File: config.mk
export PLATFORM = ihp-sg13g2
export DESIGN_NAME = grant_mux
export DESIGN_NICKNAME = d
export VERILOG_FILES = /design/src/rtl/arb_pkg.sv /design/src/rtl/onehot_to_index.sv /design/src/rtl/grant_mux.sv
export SDC_FILE = /design/constraint.sdc
export NUM_CORES = 1
export LEC_CHECK = 0
export CORE_AREA = 18 18 81 84
export DETAILED_ROUTE_END_ITERATION = 10
export DIE_AREA = 0 0 99 102
export DONT_BUFFER_PORTS = 1
export PLACE_DENSITY_LB_ADDON = 0.08
export SKIP_LAST_GASP = 1
export SLEW_MARGIN = 0
export SYNTH_ARGS = -nofsm -noshare
export SYNTH_HDL_FRONTEND = slang
export SYNTH_SLANG_ARGS = --single-unit
File: constraint.sdc
create_clock -name i_clk -period 2.7 [get_ports i_clk]
set_input_delay 0.405 -clock i_clk [delete_from_list [all_inputs] [get_ports i_clk]]
set_output_delay 0.405 -clock i_clk [all_outputs]
set_load 0.05 [all_outputs]
File: src/rtl/arb_pkg.sv
`default_nettype none
// +--------------------------------------------------------------------+
// | arb_pkg : shared arbiter/grant-mux FSM states and index helper      |
// | Rev 1.0                                                             |
// +--------------------------------------------------------------------+
package arb_pkg;

  typedef enum logic [1:0] {
    S_IDLE  = 2'd0,
    S_XFER  = 2'd1,
    S_DRAIN = 2'd2
  } state_e;

  // A single port still needs a one-bit index to keep vectors legal.
  function automatic int idx_width(input int n);
    return (n > 1) ? $clog2(n) : 1;
  endfunction

endpackage
`default_nettype wire

File: src/rtl/onehot_to_index.sv
`default_nettype none
// +--------------------------------------------------------------------+
// | onehot_to_index : grant vector -> binary index, one-hot/zero flags  |
// | Rev 1.0                                                             |
// +--------------------------------------------------------------------+
module onehot_to_index
  import arb_pkg::*;
#(
  parameter  int PORTS = 2,
  localparam int IDX_W = idx_width(PORTS)
) (
  input  logic [PORTS-1:0] i_vec,
  output logic [IDX_W-1:0] o_index,
  output logic             o_onehot,
  output logic             o_zero
);

  // OR-reduction of set-bit positions; exact whenever the vector is one-hot.
  always_comb begin
    o_index = '0;
    for (int k = 0; k < PORTS; k++) begin
      if (i_vec[k]) o_index = o_index | IDX_W'(k);
    end
  end

  assign o_zero   = (i_vec == '0);
  assign o_onehot = !o_zero && ((i_vec & (i_vec - PORTS'(1))) == '0);

endmodule
`default_nettype wire

File: src/rtl/grant_mux.sv
`default_nettype none
// +--------------------------------------------------------------------+
// | grant_mux : packet mux locked to an arbiter grant, 1-deep out reg   |
// | Rev 1.0                                                             |
// +--------------------------------------------------------------------+
module grant_mux
  import arb_pkg::*;
#(
  parameter int PORTS  = 2,
  parameter int DATA_W = 8
) (
  input  logic                     i_clk,
  input  logic                     i_rstn,
  input  logic [PORTS-1:0]         i_grant,
  input  logic [PORTS-1:0]         i_valid,
  input  logic [PORTS*DATA_W-1:0]  i_data,
  input  logic [PORTS-1:0]         i_last,
  output logic [PORTS-1:0]         o_ready,
  output logic                     o_valid,
  output logic [DATA_W-1:0]        o_data,
  output logic                     o_last,
  input  logic                     i_ready,
  output logic                     o_busy,
  output logic                     o_done,
  output logic                     o_err
);

  localparam int IDX_W = idx_width(PORTS);

  state_e              state_q, state_d;
  logic [IDX_W-1:0]    sel_q, sel_d;
  logic                valid_q, valid_d;
  logic [DATA_W-1:0]   data_q, data_d;
  logic                last_q, last_d;
  logic                done_q, done_d;
  logic                err_q, err_d;

  logic [IDX_W-1:0]    grant_idx;
  logic                grant_onehot;
  logic                grant_zero;
  logic                ready_sel;
  logic                in_hs;
  logic                out_hs;

  onehot_to_index #(.PORTS(PORTS)) u_idx (
    .i_vec    (i_grant),
    .o_index  (grant_idx),
    .o_onehot (grant_onehot),
    .o_zero   (grant_zero)
  );

  assign ready_sel = !valid_q || i_ready;
  assign in_hs     = (state_q == S_XFER) && i_valid[sel_q] && ready_sel;
  assign out_hs    = valid_q && i_ready;

  always_comb begin
    o_ready = '0;
    if (state_q == S_XFER) o_ready[sel_q] = ready_sel;
  end

  always_comb begin
    state_d = state_q;
    sel_d   = sel_q;
    valid_d = valid_q;
    data_d  = data_q;
    last_d  = last_q;
    done_d  = 1'b0;
    err_d   = err_q;

    // A load takes priority over a drain so back-to-back beats leave no bubble.
    if (in_hs) begin
      valid_d = 1'b1;
      data_d  = i_data[int'(sel_q)*DATA_W +: DATA_W];
      last_d  = i_last[sel_q];
    end else if (out_hs) begin
      valid_d = 1'b0;
    end

    unique case (state_q)
      S_IDLE: begin
        if (grant_onehot) begin
          sel_d   = grant_idx;
          state_d = S_XFER;
        end else if (!grant_zero) begin
          err_d = 1'b1;
        end
      end
      S_XFER: begin
        if (in_hs && i_last[sel_q]) state_d = S_DRAIN;
      end
      S_DRAIN: begin
        if (out_hs && last_q) begin
          state_d = S_IDLE;
          done_d  = 1'b1;
        end
      end
      default: state_d = S_IDLE;
    endcase
  end

  always_ff @(posedge i_clk or negedge i_rstn) begin
    if (!i_rstn) begin
      state_q <= S_IDLE;
      sel_q   <= '0;
      valid_q <= 1'b0;
      data_q  <= '0;
      last_q  <= 1'b0;
      done_q  <= 1'b0;
      err_q   <= 1'b0;
    end else begin
      state_q <= state_d;
      sel_q   <= sel_d;
      valid_q <= valid_d;
      data_q  <= data_d;
      last_q  <= last_d;
      done_q  <= done_d;
      err_q   <= err_d;
    end
  end

  assign o_valid = valid_q;
  assign o_data  = data_q;
  assign o_last  = last_q;
  assign o_busy  = (state_q != S_IDLE);
  assign o_done  = done_q;
  assign o_err   = err_q;

endmodule
`default_nettype wire

==> results of run 1 <==
[critical path: stages (launching register included)]
cell and delay [ns]:
dfrbpq_1 0.31, nand2b_1 0.15, nand2_1 0.09, nor2_1 0.36
[final timing paths]
kind                             from          to  slack [ns]  depth (start not counted)
max in group asynchronous      i_rstn   o_data[5]        2.36                          0
max                           o_valid  o_ready[1]        1.21                          3
min in group i_clk         i_grant[1]       sel_q        0.32                          2
min reg2reg                state_q[1]      o_done        0.35                          2
max reg2reg                   o_valid   o_data[4]        1.50                          4
min                            i_rstn   o_data[2]        0.31                          0
[placed cells by master, fill, tap and decap left out, types with 2 or more instances in the layout]
cell	n
buf_1	2
buf_2	5
dfrbpq_1	15
inv_1	4
mux2_1	19
nand2_1	3
nand3_1	2
nor2_1	3
nor3_1	2
o21ai_1	4
[power by group]
group / internal, mW / switching [mW]
combinational: 0.119 / 0.111
sequential: 0.428 / 0.175
clock: 0.0377 / 0.0514
[registers in the layout, summed over array words and instances (netlist names)]
register and count:
o_valid 1, o_last 1, o_data 8, o_err 1, o_done 1, state_q 2, sel_q 1
[routing by layer]
| layer | global-route usage | vias up | wire (µm) |
|---|---|---|---|
| Metal3 | 0.0706 | 0 | 1340 |
| Metal2 | 0.0827 | 205 | 1230 |
| Metal4 | 0 | 0 | 0 |
| Metal1 | - | 240 | - |
| Metal5 | 0 | - | 0 |
[per-stage QoR]
stage	power, mW	cells	worst slack, ns	hold WS [ns]	utilization
global placement	0.845	62	1.33	0.340	0.331
global route	0.973	68	1.13	0.285	0.344
CTS	0.934	68	1.19	0.312	0.344
detailed placement	0.846	62	1.33	0.341	0.331
floorplan	0.809	62	1.40	0.306	-
finish	0.923	68	1.21	0.312	0.344
[area by class of cell]
class,instances,area [µm²],area share
clock buffer,5,45.4,0.0329
clock inverter,1,5.44,0.00395
inverter,3,16.3,0.0118
multi-input combinational,42,562,0.408
sequential,15,735,0.533
timing repair buffer,2,14.5,0.0105
[kinds of logic after synthesis]
| group | after synthesis |
|---|---|
| buffers and inverters | 5 |
| XOR/XNOR | 1 |
| multiplexers | 19 |
| AO/OA/AOI/OAI | 6 |
| AND/OR/NAND/NOR | 16 |
| flip-flops | 15 |
==> results.py, run 1 <==
metrics = {
    "status": {
        "status": "finished, final reports clean",
    },
    "cells_and_area": {
        "n_fill_cell": 264,
        "final_nets": 94,
        "area_growth_pct": 2.56,
        "diodes": 0,
        "stdcell_area_um2": 1380,
        "drive_above_1_share": 0.0882,
    },
    "placed_design": {
        "post_dp_cell_area_um2": 1330,
        "portBuffers": 0,
        "place_hpwl_um": 2010,
        "place_congestion": 0.536,
    },
    "grt": {
        "antenna_found_initial": 0,
        "grt_first_pass_wirelength_um": 3690,
        "overflow": 0,
        "grt_pass1_vias": 498,
        "grt_max_degree": 16,
        "grt_usage": 0.0382,
    },
    "route": {
        "vias": 445,
        "wire_per_inst_um": 37.8,
        "drt_iter0_markers": 21,
        "ant_nets": 0,
        "drcViolationCount": 0,
        "dr.pass1.iters": 3,
        "via_per_inst": 6.54,
        "finalWirelength_um": 2570,
    },
    "cts": {
        "clk_latency_ns": 0.19,
        "cts.sinks": 15,
        "cts_buffers": 5,
        "cts_resized": 0,
        "cts_setup_buffers": 0,
        "cts_tree": "built",
        "cts-root-buf": "buf_2",
        "htree_levels": 2,
        "clkTransAtPathRegs_ns": 0.06,
        "ctsHoldBuffers": 0,
        "clk_path_buf_depth": 2,
    },
    "synth": {
        "synth_compound_area_frac": 0.0432,
        "syn_nets": 87,
        "synth_top_area_frac": 0.547,
        "synth_top_area_cell": "dfrbpq_1",
        "synth_xor_area_frac": 0.0108,
        "syn_inst": 62,
        "yosysWarnings": 1,
        "syn_area_per_cell_um2": 21.7,
        "synth_comb_area_leader": "multiplexers",
        "synth_seq_cells": 15,
        "synthFlopType": "dfrbpq_1",
        "yosysSeqAreaShare": 0.547,
        "synth_cell_types": 19,
        "syn_area_um2": 1340,
        "ys_top_cells_by_count": "mux2_1 (19), dfrbpq_1 (15), o21ai_1 (4)",
        "synthTopCellsByArea": "dfrbpq_1 (55%), mux2_1 (26%), o21ai_1 (2.7%)",
        "synth.most_common_cell": "mux2_1",
        "synth-simple-area-share": 0.108,
        "synthMuxAreaShare": 0.256,
    },
    "timing": {
        "drv_fanout": 0,
        "period_share": 0.553,
        "slew_headroom": 0.825,
        "setup_tns_ns": 0,
        "grt_setup_unrepaired": "no",
        "tightest_slew_ns": 0.440,
        "finalSetupViolations": 0,
        "slew_violations": 0,
        "fin_crit_ns": 1.49,
        "fmax_ghz": 0.670,
        "fin_skew_ns": 0.0107,
        "hold_violations": 0,
    },
    "die": {
        "start_util": 0.335,
        "ios": 40,
        "die_y_um": 102,
        "die_x_um": 99,
        "tap_cells": 0,
        "core_area_um2": 4010,
        "die_area_um2": 10100,
        "rows": 17,
    },
    "critical_path": {
        "end_kind": "output port",
        "crit_type": "flop to output port",
        "cp_max_fo": 4,
        "cp-start-kind": "flop",
        "cp.arrival_ns": 1.09,
        "required_ns": 2.30,
    },
    "flow_run": {
        "max_cap_viol_count": 0,
    },
    "power_and_ir_drop": {
        "power_density_nw_per_um2": 669,
        "ir_drop_mv": 2.92,
        "p_leak_nw": 170,
    },
    "hold_path": {
        "hp-class": "input pin to async pin",
    },
}
Power figures use the tool's default switching activity.
==> inputs of run 2 (changes only) <==
clock period = 1.55 ns   (was 2.7 ns; I/O delays follow)
==> run 2 against run 1 <==
Total power is 75% higher. Final cell count up 2.9%. Combinational power grew 79%. Routed wire length rose by 0.47%. Sequential share of layout area fell by 0.56 points. Count of clock-buffer cells in the layout stayed put. Global-route usage is 0.063 points higher. Critical path type unchanged.
==> results.py, run 2 (synthesis results as in run 1) <==
metrics = {
    "status": {
        "status": "finished, final reports clean",
    },
    "timing": {
        "period_share": 0.807,
        "slew_violations": 0,
        "slew_headroom": 0.896,
        "tightest_slew_ns": 0.261,
        "whs_ns": 0.141,
        "hold_violations": 0,
        "fin_skew_ns": 0.00460,
        "fin_crit_ns": 1.25,
        "drv_fanout": 0,
        "setup_tns_ns": 0,
        "finalSetupViolations": 0,
        "fmax_ghz": 0.799,
        "grt_setup_unrepaired": "no",
    },
    "cells_and_area": {
        "diodes": 0,
        "largest_reg_flops": 8,
        "final_nets": 96,
        "final_cell_mix": "mux2_1 (19), dfrbpq_1 (15), buf_2 (5)",
        "area_growth_pct": 3.64,
        "layout_commonest_cell": "mux2_1",
        "utilization": 0.348,
        "drive_above_1_share": 0.0857,
        "final_cell_count_no_fill": 70,
    },
    "die": {
        "die_x_um": 99,
        "core_area_um2": 4010,
        "start_util": 0.335,
        "die_y_um": 102,
        "rows": 17,
        "tap_cells": 0,
        "die_area_um2": 10100,
        "ios": 40,
    },
    "power_and_ir_drop": {
        "power_density_nw_per_um2": 1160,
        "p_leak_nw": 169,
        "ir_drop_mv": 2.62,
    },
    "hold_path": {
        "hp-class": "input pin to async pin",
    },
    "placed_design": {
        "place_hpwl_um": 2050,
        "portBuffers": 0,
        "place_congestion": 0.536,
        "dp_cells": 64,
    },
    "cts": {
        "ctsHoldBuffers": 0,
        "cts.sinks": 15,
        "htree_levels": 2,
        "cts-root-buf": "buf_2",
        "clk_path_buf_depth": 2,
        "cts_buffers": 5,
        "clk_latency_ns": 0.19,
        "cts_tree": "built",
        "cts_setup_buffers": 0,
        "cts_resized": 0,
        "clkTransAtPathRegs_ns": 0.05,
    },
    "critical_path": {
        "cp.arrival_ns": 1.02,
        "crit_type": "flop to output port",
        "required_ns": 1.32,
        "cp_max_fo": 4,
        "end_kind": "output port",
        "cp-start-kind": "flop",
    },
    "route": {
        "dr_wl_metal4_um": 22,
        "ant_nets": 0,
        "highest_layer": "Metal4",
        "finalWirelength_um": 2580,
        "vias": 442,
        "drcViolationCount": 0,
        "wire_per_inst_um": 36.9,
        "wl_metal3_um": 1350,
        "drt_iter0_markers": 4,
        "wirelength_metal2_um": 1220,
        "dr.pass1.iters": 4,
        "via_per_inst": 6.31,
    },
    "grt": {
        "grt_pass1_vias": 521,
        "overflow": 0,
        "grt_max_degree": 16,
        "grt_usage": 0.0388,
        "antenna_found_initial": 0,
        "grt_first_pass_wirelength_um": 3710,
    },
    "flow_run": {
        "max_cap_viol_count": 0,
    },
}
## run 2: changes by cell type in the layout (fill, tap and decap cells not counted), sizes merged
cell  previous run  this run
buf              7         9
## run 2: cell type report
class                   instances  area (µm²)
clock buffers                   5        45.4
flip-flops and latches         15         735
multi-input cells              42         562
inverters                       3        16.3
fillers                       265        2620
repair buffers                  4        29.0
clock inverters                 1        5.44
## run 2: stage by stage
stage                     setup slack, ns  instance area, µm²  total power, mW
final                               0.299                1390             1.62
after global routing                0.203                1390             1.71
after CTS                           0.284                1390             1.64
after detailed placement            0.386                1340             1.49
after global placement              0.416                1340             1.48
after floorplan                     0.501                1340             1.41
## run 2: power by group
| group | switching (mW) | total, mW | internal [mW] |
|---|---|---|---|
| logic | 0.198 | 0.414 | 0.216 |
| clock network | 0.0876 | 0.153 | 0.0656 |
| registers | 0.306 | 1.05 | 0.746 |
## run 2: final timing paths
path	slack [ns]	startpoint	depth (start not counted)	end
worst max-delay path	0.30	o_valid	4	o_ready[0]
worst min-delay path	0.14	i_rstn	0	o_data[2]
worst max register to register	0.38	o_valid	4	o_data[1]
worst min register to register	0.35	state_q[0]	1	o_done
max in group asynchronous	1.38	i_rstn	0	o_data[5]
min in group i_clk	0.15	i_ready	2	o_done
## run 2: metal layers
metal,global-route usage,up-vias
Metal3,0.0695,5
Metal2,0.0870,194
Metal1,-,243
Metal4,0,0
Metal5,0,-
## run 2: worst max-delay path, cell delays in order (launching register included)
cell and delay (ns):
dfrbpq_1 0.31, nand2b_1 0.14, nand2_1 0.09, nor2_1 0.07
buf_1 0.22
==> inputs of run 3 (changes only) <==
ABC_AREA = 1   (was unset)
clock period = 1.1 ns   (was 1.55 ns; I/O delays follow)
==> run 3 against run 2 <==
Design area rose by 4.2%. Critical endpoint unchanged. Largest power group unchanged. Routed wire length rose by 4.4%. Largest cell class unchanged. Highest routed layer is now Metal3. First-iteration DRC count rose to 2.8 times the previous value. Total power rose by 42%.
==> results.py, run 3 <==
metrics = {
    "status": {
        "status": "finished, final reports clean",
    },
    "timing": {
        "fin_skew_ns": 0.00459,
        "period_share": 0.905,
        "slew_violations": 0,
        "drv_fanout": 0,
        "slew_headroom": 0.902,
        "grt_setup_unrepaired": "yes",
        "fin_ws_ns": 0.105,
        "fmax_ghz": 1.00,
        "hold_violations": 0,
        "tightest_slew_ns": 0.247,
        "fin_crit_ns": 0.995,
        "finalSetupViolations": 0,
    },
    "synth": {
        "synthFlopType": "dfrbpq_1",
        "syn_area_per_cell_um2": 16.6,
        "synth_top_area_frac": 0.553,
        "synth_cell_types": 19,
        "syn_inst": 80,
        "ys_top_cells_by_count": "dfrbpq_1 (15), nand2b_1 (10), nor2_1 (10), o21ai_1 (9), a21oi_1 (8)",
        "synth.most_common_cell": "dfrbpq_1",
        "yosysSeqAreaShare": 0.553,
        "syn_area_um2": 1330,
        "synth_seq_cells": 15,
        "yosysWarnings": 1,
        "synthTopCellsByArea": "dfrbpq_1 (55%), nand2b_1 (6.8%), o21ai_1 (6.1%)",
        "synth_top_area_cell": "dfrbpq_1",
        "syn_nets": 105,
    },
    "cts": {
        "htree_levels": 2,
        "cts_tree": "built",
        "clk_path_buf_depth": 2,
        "cts.sinks": 15,
        "clkTransAtPathRegs_ns": 0.05,
        "ctsHoldBuffers": 0,
        "cts-root-buf": "buf_2",
        "cts_buffers": 5,
        "clk_latency_ns": 0.18,
    },
    "placed_design": {
        "preCtsSetupSlack_ns": 0.119,
        "place_congestion": 0.539,
        "post_dp_cell_area_um2": 1380,
        "portBuffers": 0,
        "place_hpwl_um": 2200,
        "dp_cells": 87,
    },
    "critical_path": {
        "max_stage_delay_ns": 0.20,
        "reg2reg_depth": 9,
        "r2r-start": "state_q[1]",
        "worst-path-buf-inv": 3,
        "path_delay_family": "simple AND/OR/NAND/NOR gates",
        "reg2reg_slack_ns": 0.15,
        "cp_max_fo": 4,
        "crit_slowest_cell": "dfrbpq_1",
        "path_cells": "inv_4 > nand2_2 > nor2_2 > inv_1 > nor2_1 > buf_8",
        "cp.arrival_ns": 0.83,
        "end_kind": "output port",
        "required_ns": 0.94,
        "r2r-end": "state_q[0]",
        "cp-start-kind": "flop",
        "startpoint": "state_q[1]",
        "crit_type": "flop to output port",
    },
    "hold_path": {
        "hp-class": "input pin to async pin",
    },
    "cells_and_area": {
        "final_cell_mix": "dfrbpq_1 (14), nor2_1 (10), nand2b_1 (10)",
        "largest_reg_flops": 8,
        "diodes": 0,
        "final_nets": 119,
        "drive_above_1_share": 0.183,
        "layout_commonest_cell": "dfrbpq_1",
        "area_growth_pct": 9.29,
        "stdcell_area_um2": 1450,
        "n_fill_cell": 263,
        "final_cell_count_no_fill": 93,
    },
    "grt": {
        "grt_first_pass_wirelength_um": 4370,
        "grt_pass1_vias": 623,
        "overflow": 0,
        "grt_usage": 0.0432,
        "grt_max_degree": 16,
        "antenna_found_initial": 0,
    },
    "die": {
        "die_x_um": 99,
        "ios": 40,
        "rows": 17,
        "core_area_um2": 4010,
        "die_y_um": 102,
        "die_area_um2": 10100,
        "tap_cells": 0,
        "start_util": 0.331,
    },
    "route": {
        "drcViolationCount": 0,
        "wirelength_metal2_um": 1390,
        "dr.pass1.iters": 2,
        "ant_nets": 0,
        "vias": 517,
        "finalWirelength_um": 2700,
        "via_per_inst": 5.56,
        "wire_per_inst_um": 29.0,
        "wl_metal3_um": 1310,
        "highest_layer": "Metal3",
        "dr_wl_metal4_um": 0,
        "drt_iter0_markers": 11,
    },
    "flow_run": {
        "max_cap_viol_count": 0,
    },
    "power_and_ir_drop": {
        "ir_drop_mv": 7.80,
        "power_density_nw_per_um2": 1590,
        "p_leak_nw": 166,
    },
}
## run 3: cell types whose count changed after synthesis, sizes merged, moves of 2 or more
cell    change
inv         +4
o21ai       +5
mux2       -17
nand2       +4
nand2b      +9
a21oi       +7
nor2        +9
nand3       +2
## run 3: timing repair
item                                    4_1_cts  5_1_grt
setup buffers                                 0        0
endpoints found under the setup margin        0        3
gates resized for setup                       0        4
## run 3: power breakdown
group / internal (mW) / total (mW) / switching, mW
combinational: 0.277 / 0.731 / 0.453
sequential: 1.04 / 1.36 / 0.323
clock: 0.0924 / 0.213 / 0.120
total: 1.41 / 2.30 / 0.896
## run 3: kinds of logic (layout without fill, tap and decap cells)
| group | count (synthesis) | after routing | synth area share |
|---|---|---|---|
| XOR/XNOR | 1 | 1 | 0.0109 |
| multiplexers | 2 | 2 | 0.0273 |
| buffers and inverters | 9 | 22 | 0.0574 |
| flip-flops | 15 | 15 | 0.553 |
| AO/OA/AOI/OAI | 17 | 17 | 0.116 |
| AND/OR/NAND/NOR | 36 | 36 | 0.235 |
## run 3: per-layer routing
metal / vias to the layer above / track usage
Metal5: - / 0
Metal3: 0 / 0.0784
Metal2: 219 / 0.0954
Metal1: 298 / -
Metal4: 0 / 0
## run 3: final cells by class
type                    count  area, µm²  area share
flip-flops and latches     15        737       0.507
clock buffers               5       45.4      0.0313
repair buffers              9        102      0.0700
inverters                   7       45.4      0.0313
clock inverters             1       5.44     0.00375
multi-input cells          56        517       0.356
## run 3: through the flow
stage / hold WS, ns / total power, mW / utilization / TNS [ns]
finish: 0.0754 / 2.30 / 0.362 / 0
global route: 0.0426 / 2.48 / 0.362 / -0.0486
CTS: 0.0720 / 2.30 / 0.357 / 0
detailed placement: 0.270 / 2.08 / 0.345 / 0
global placement: 0.268 / 2.07 / 0.345 / 0
floorplan: 0.262 / 1.89 / - / 0
## run 3: how the worst max path moves through the flow
| stage | to | cells after the start |
|---|---|---|
| 6_report | o_ready[0] | 6 |
| 5_1_grt | o_ready[1] | 4 |
| 4_1_cts | o_ready[1] | 4 |
| 3_5_place_dp | state_q[0] | 9 |
| 3_3_place_gp | state_q[0] | 8 |
| 2_1_floorplan | o_valid | 7 |
## run 3: worst register-to-register path: cells and delay by family (launching register included)
family	cells	stage delay, ns
DFF	1	0.20
and+or+nand+nor	7	0.45
buffers and inverters	2	0.18
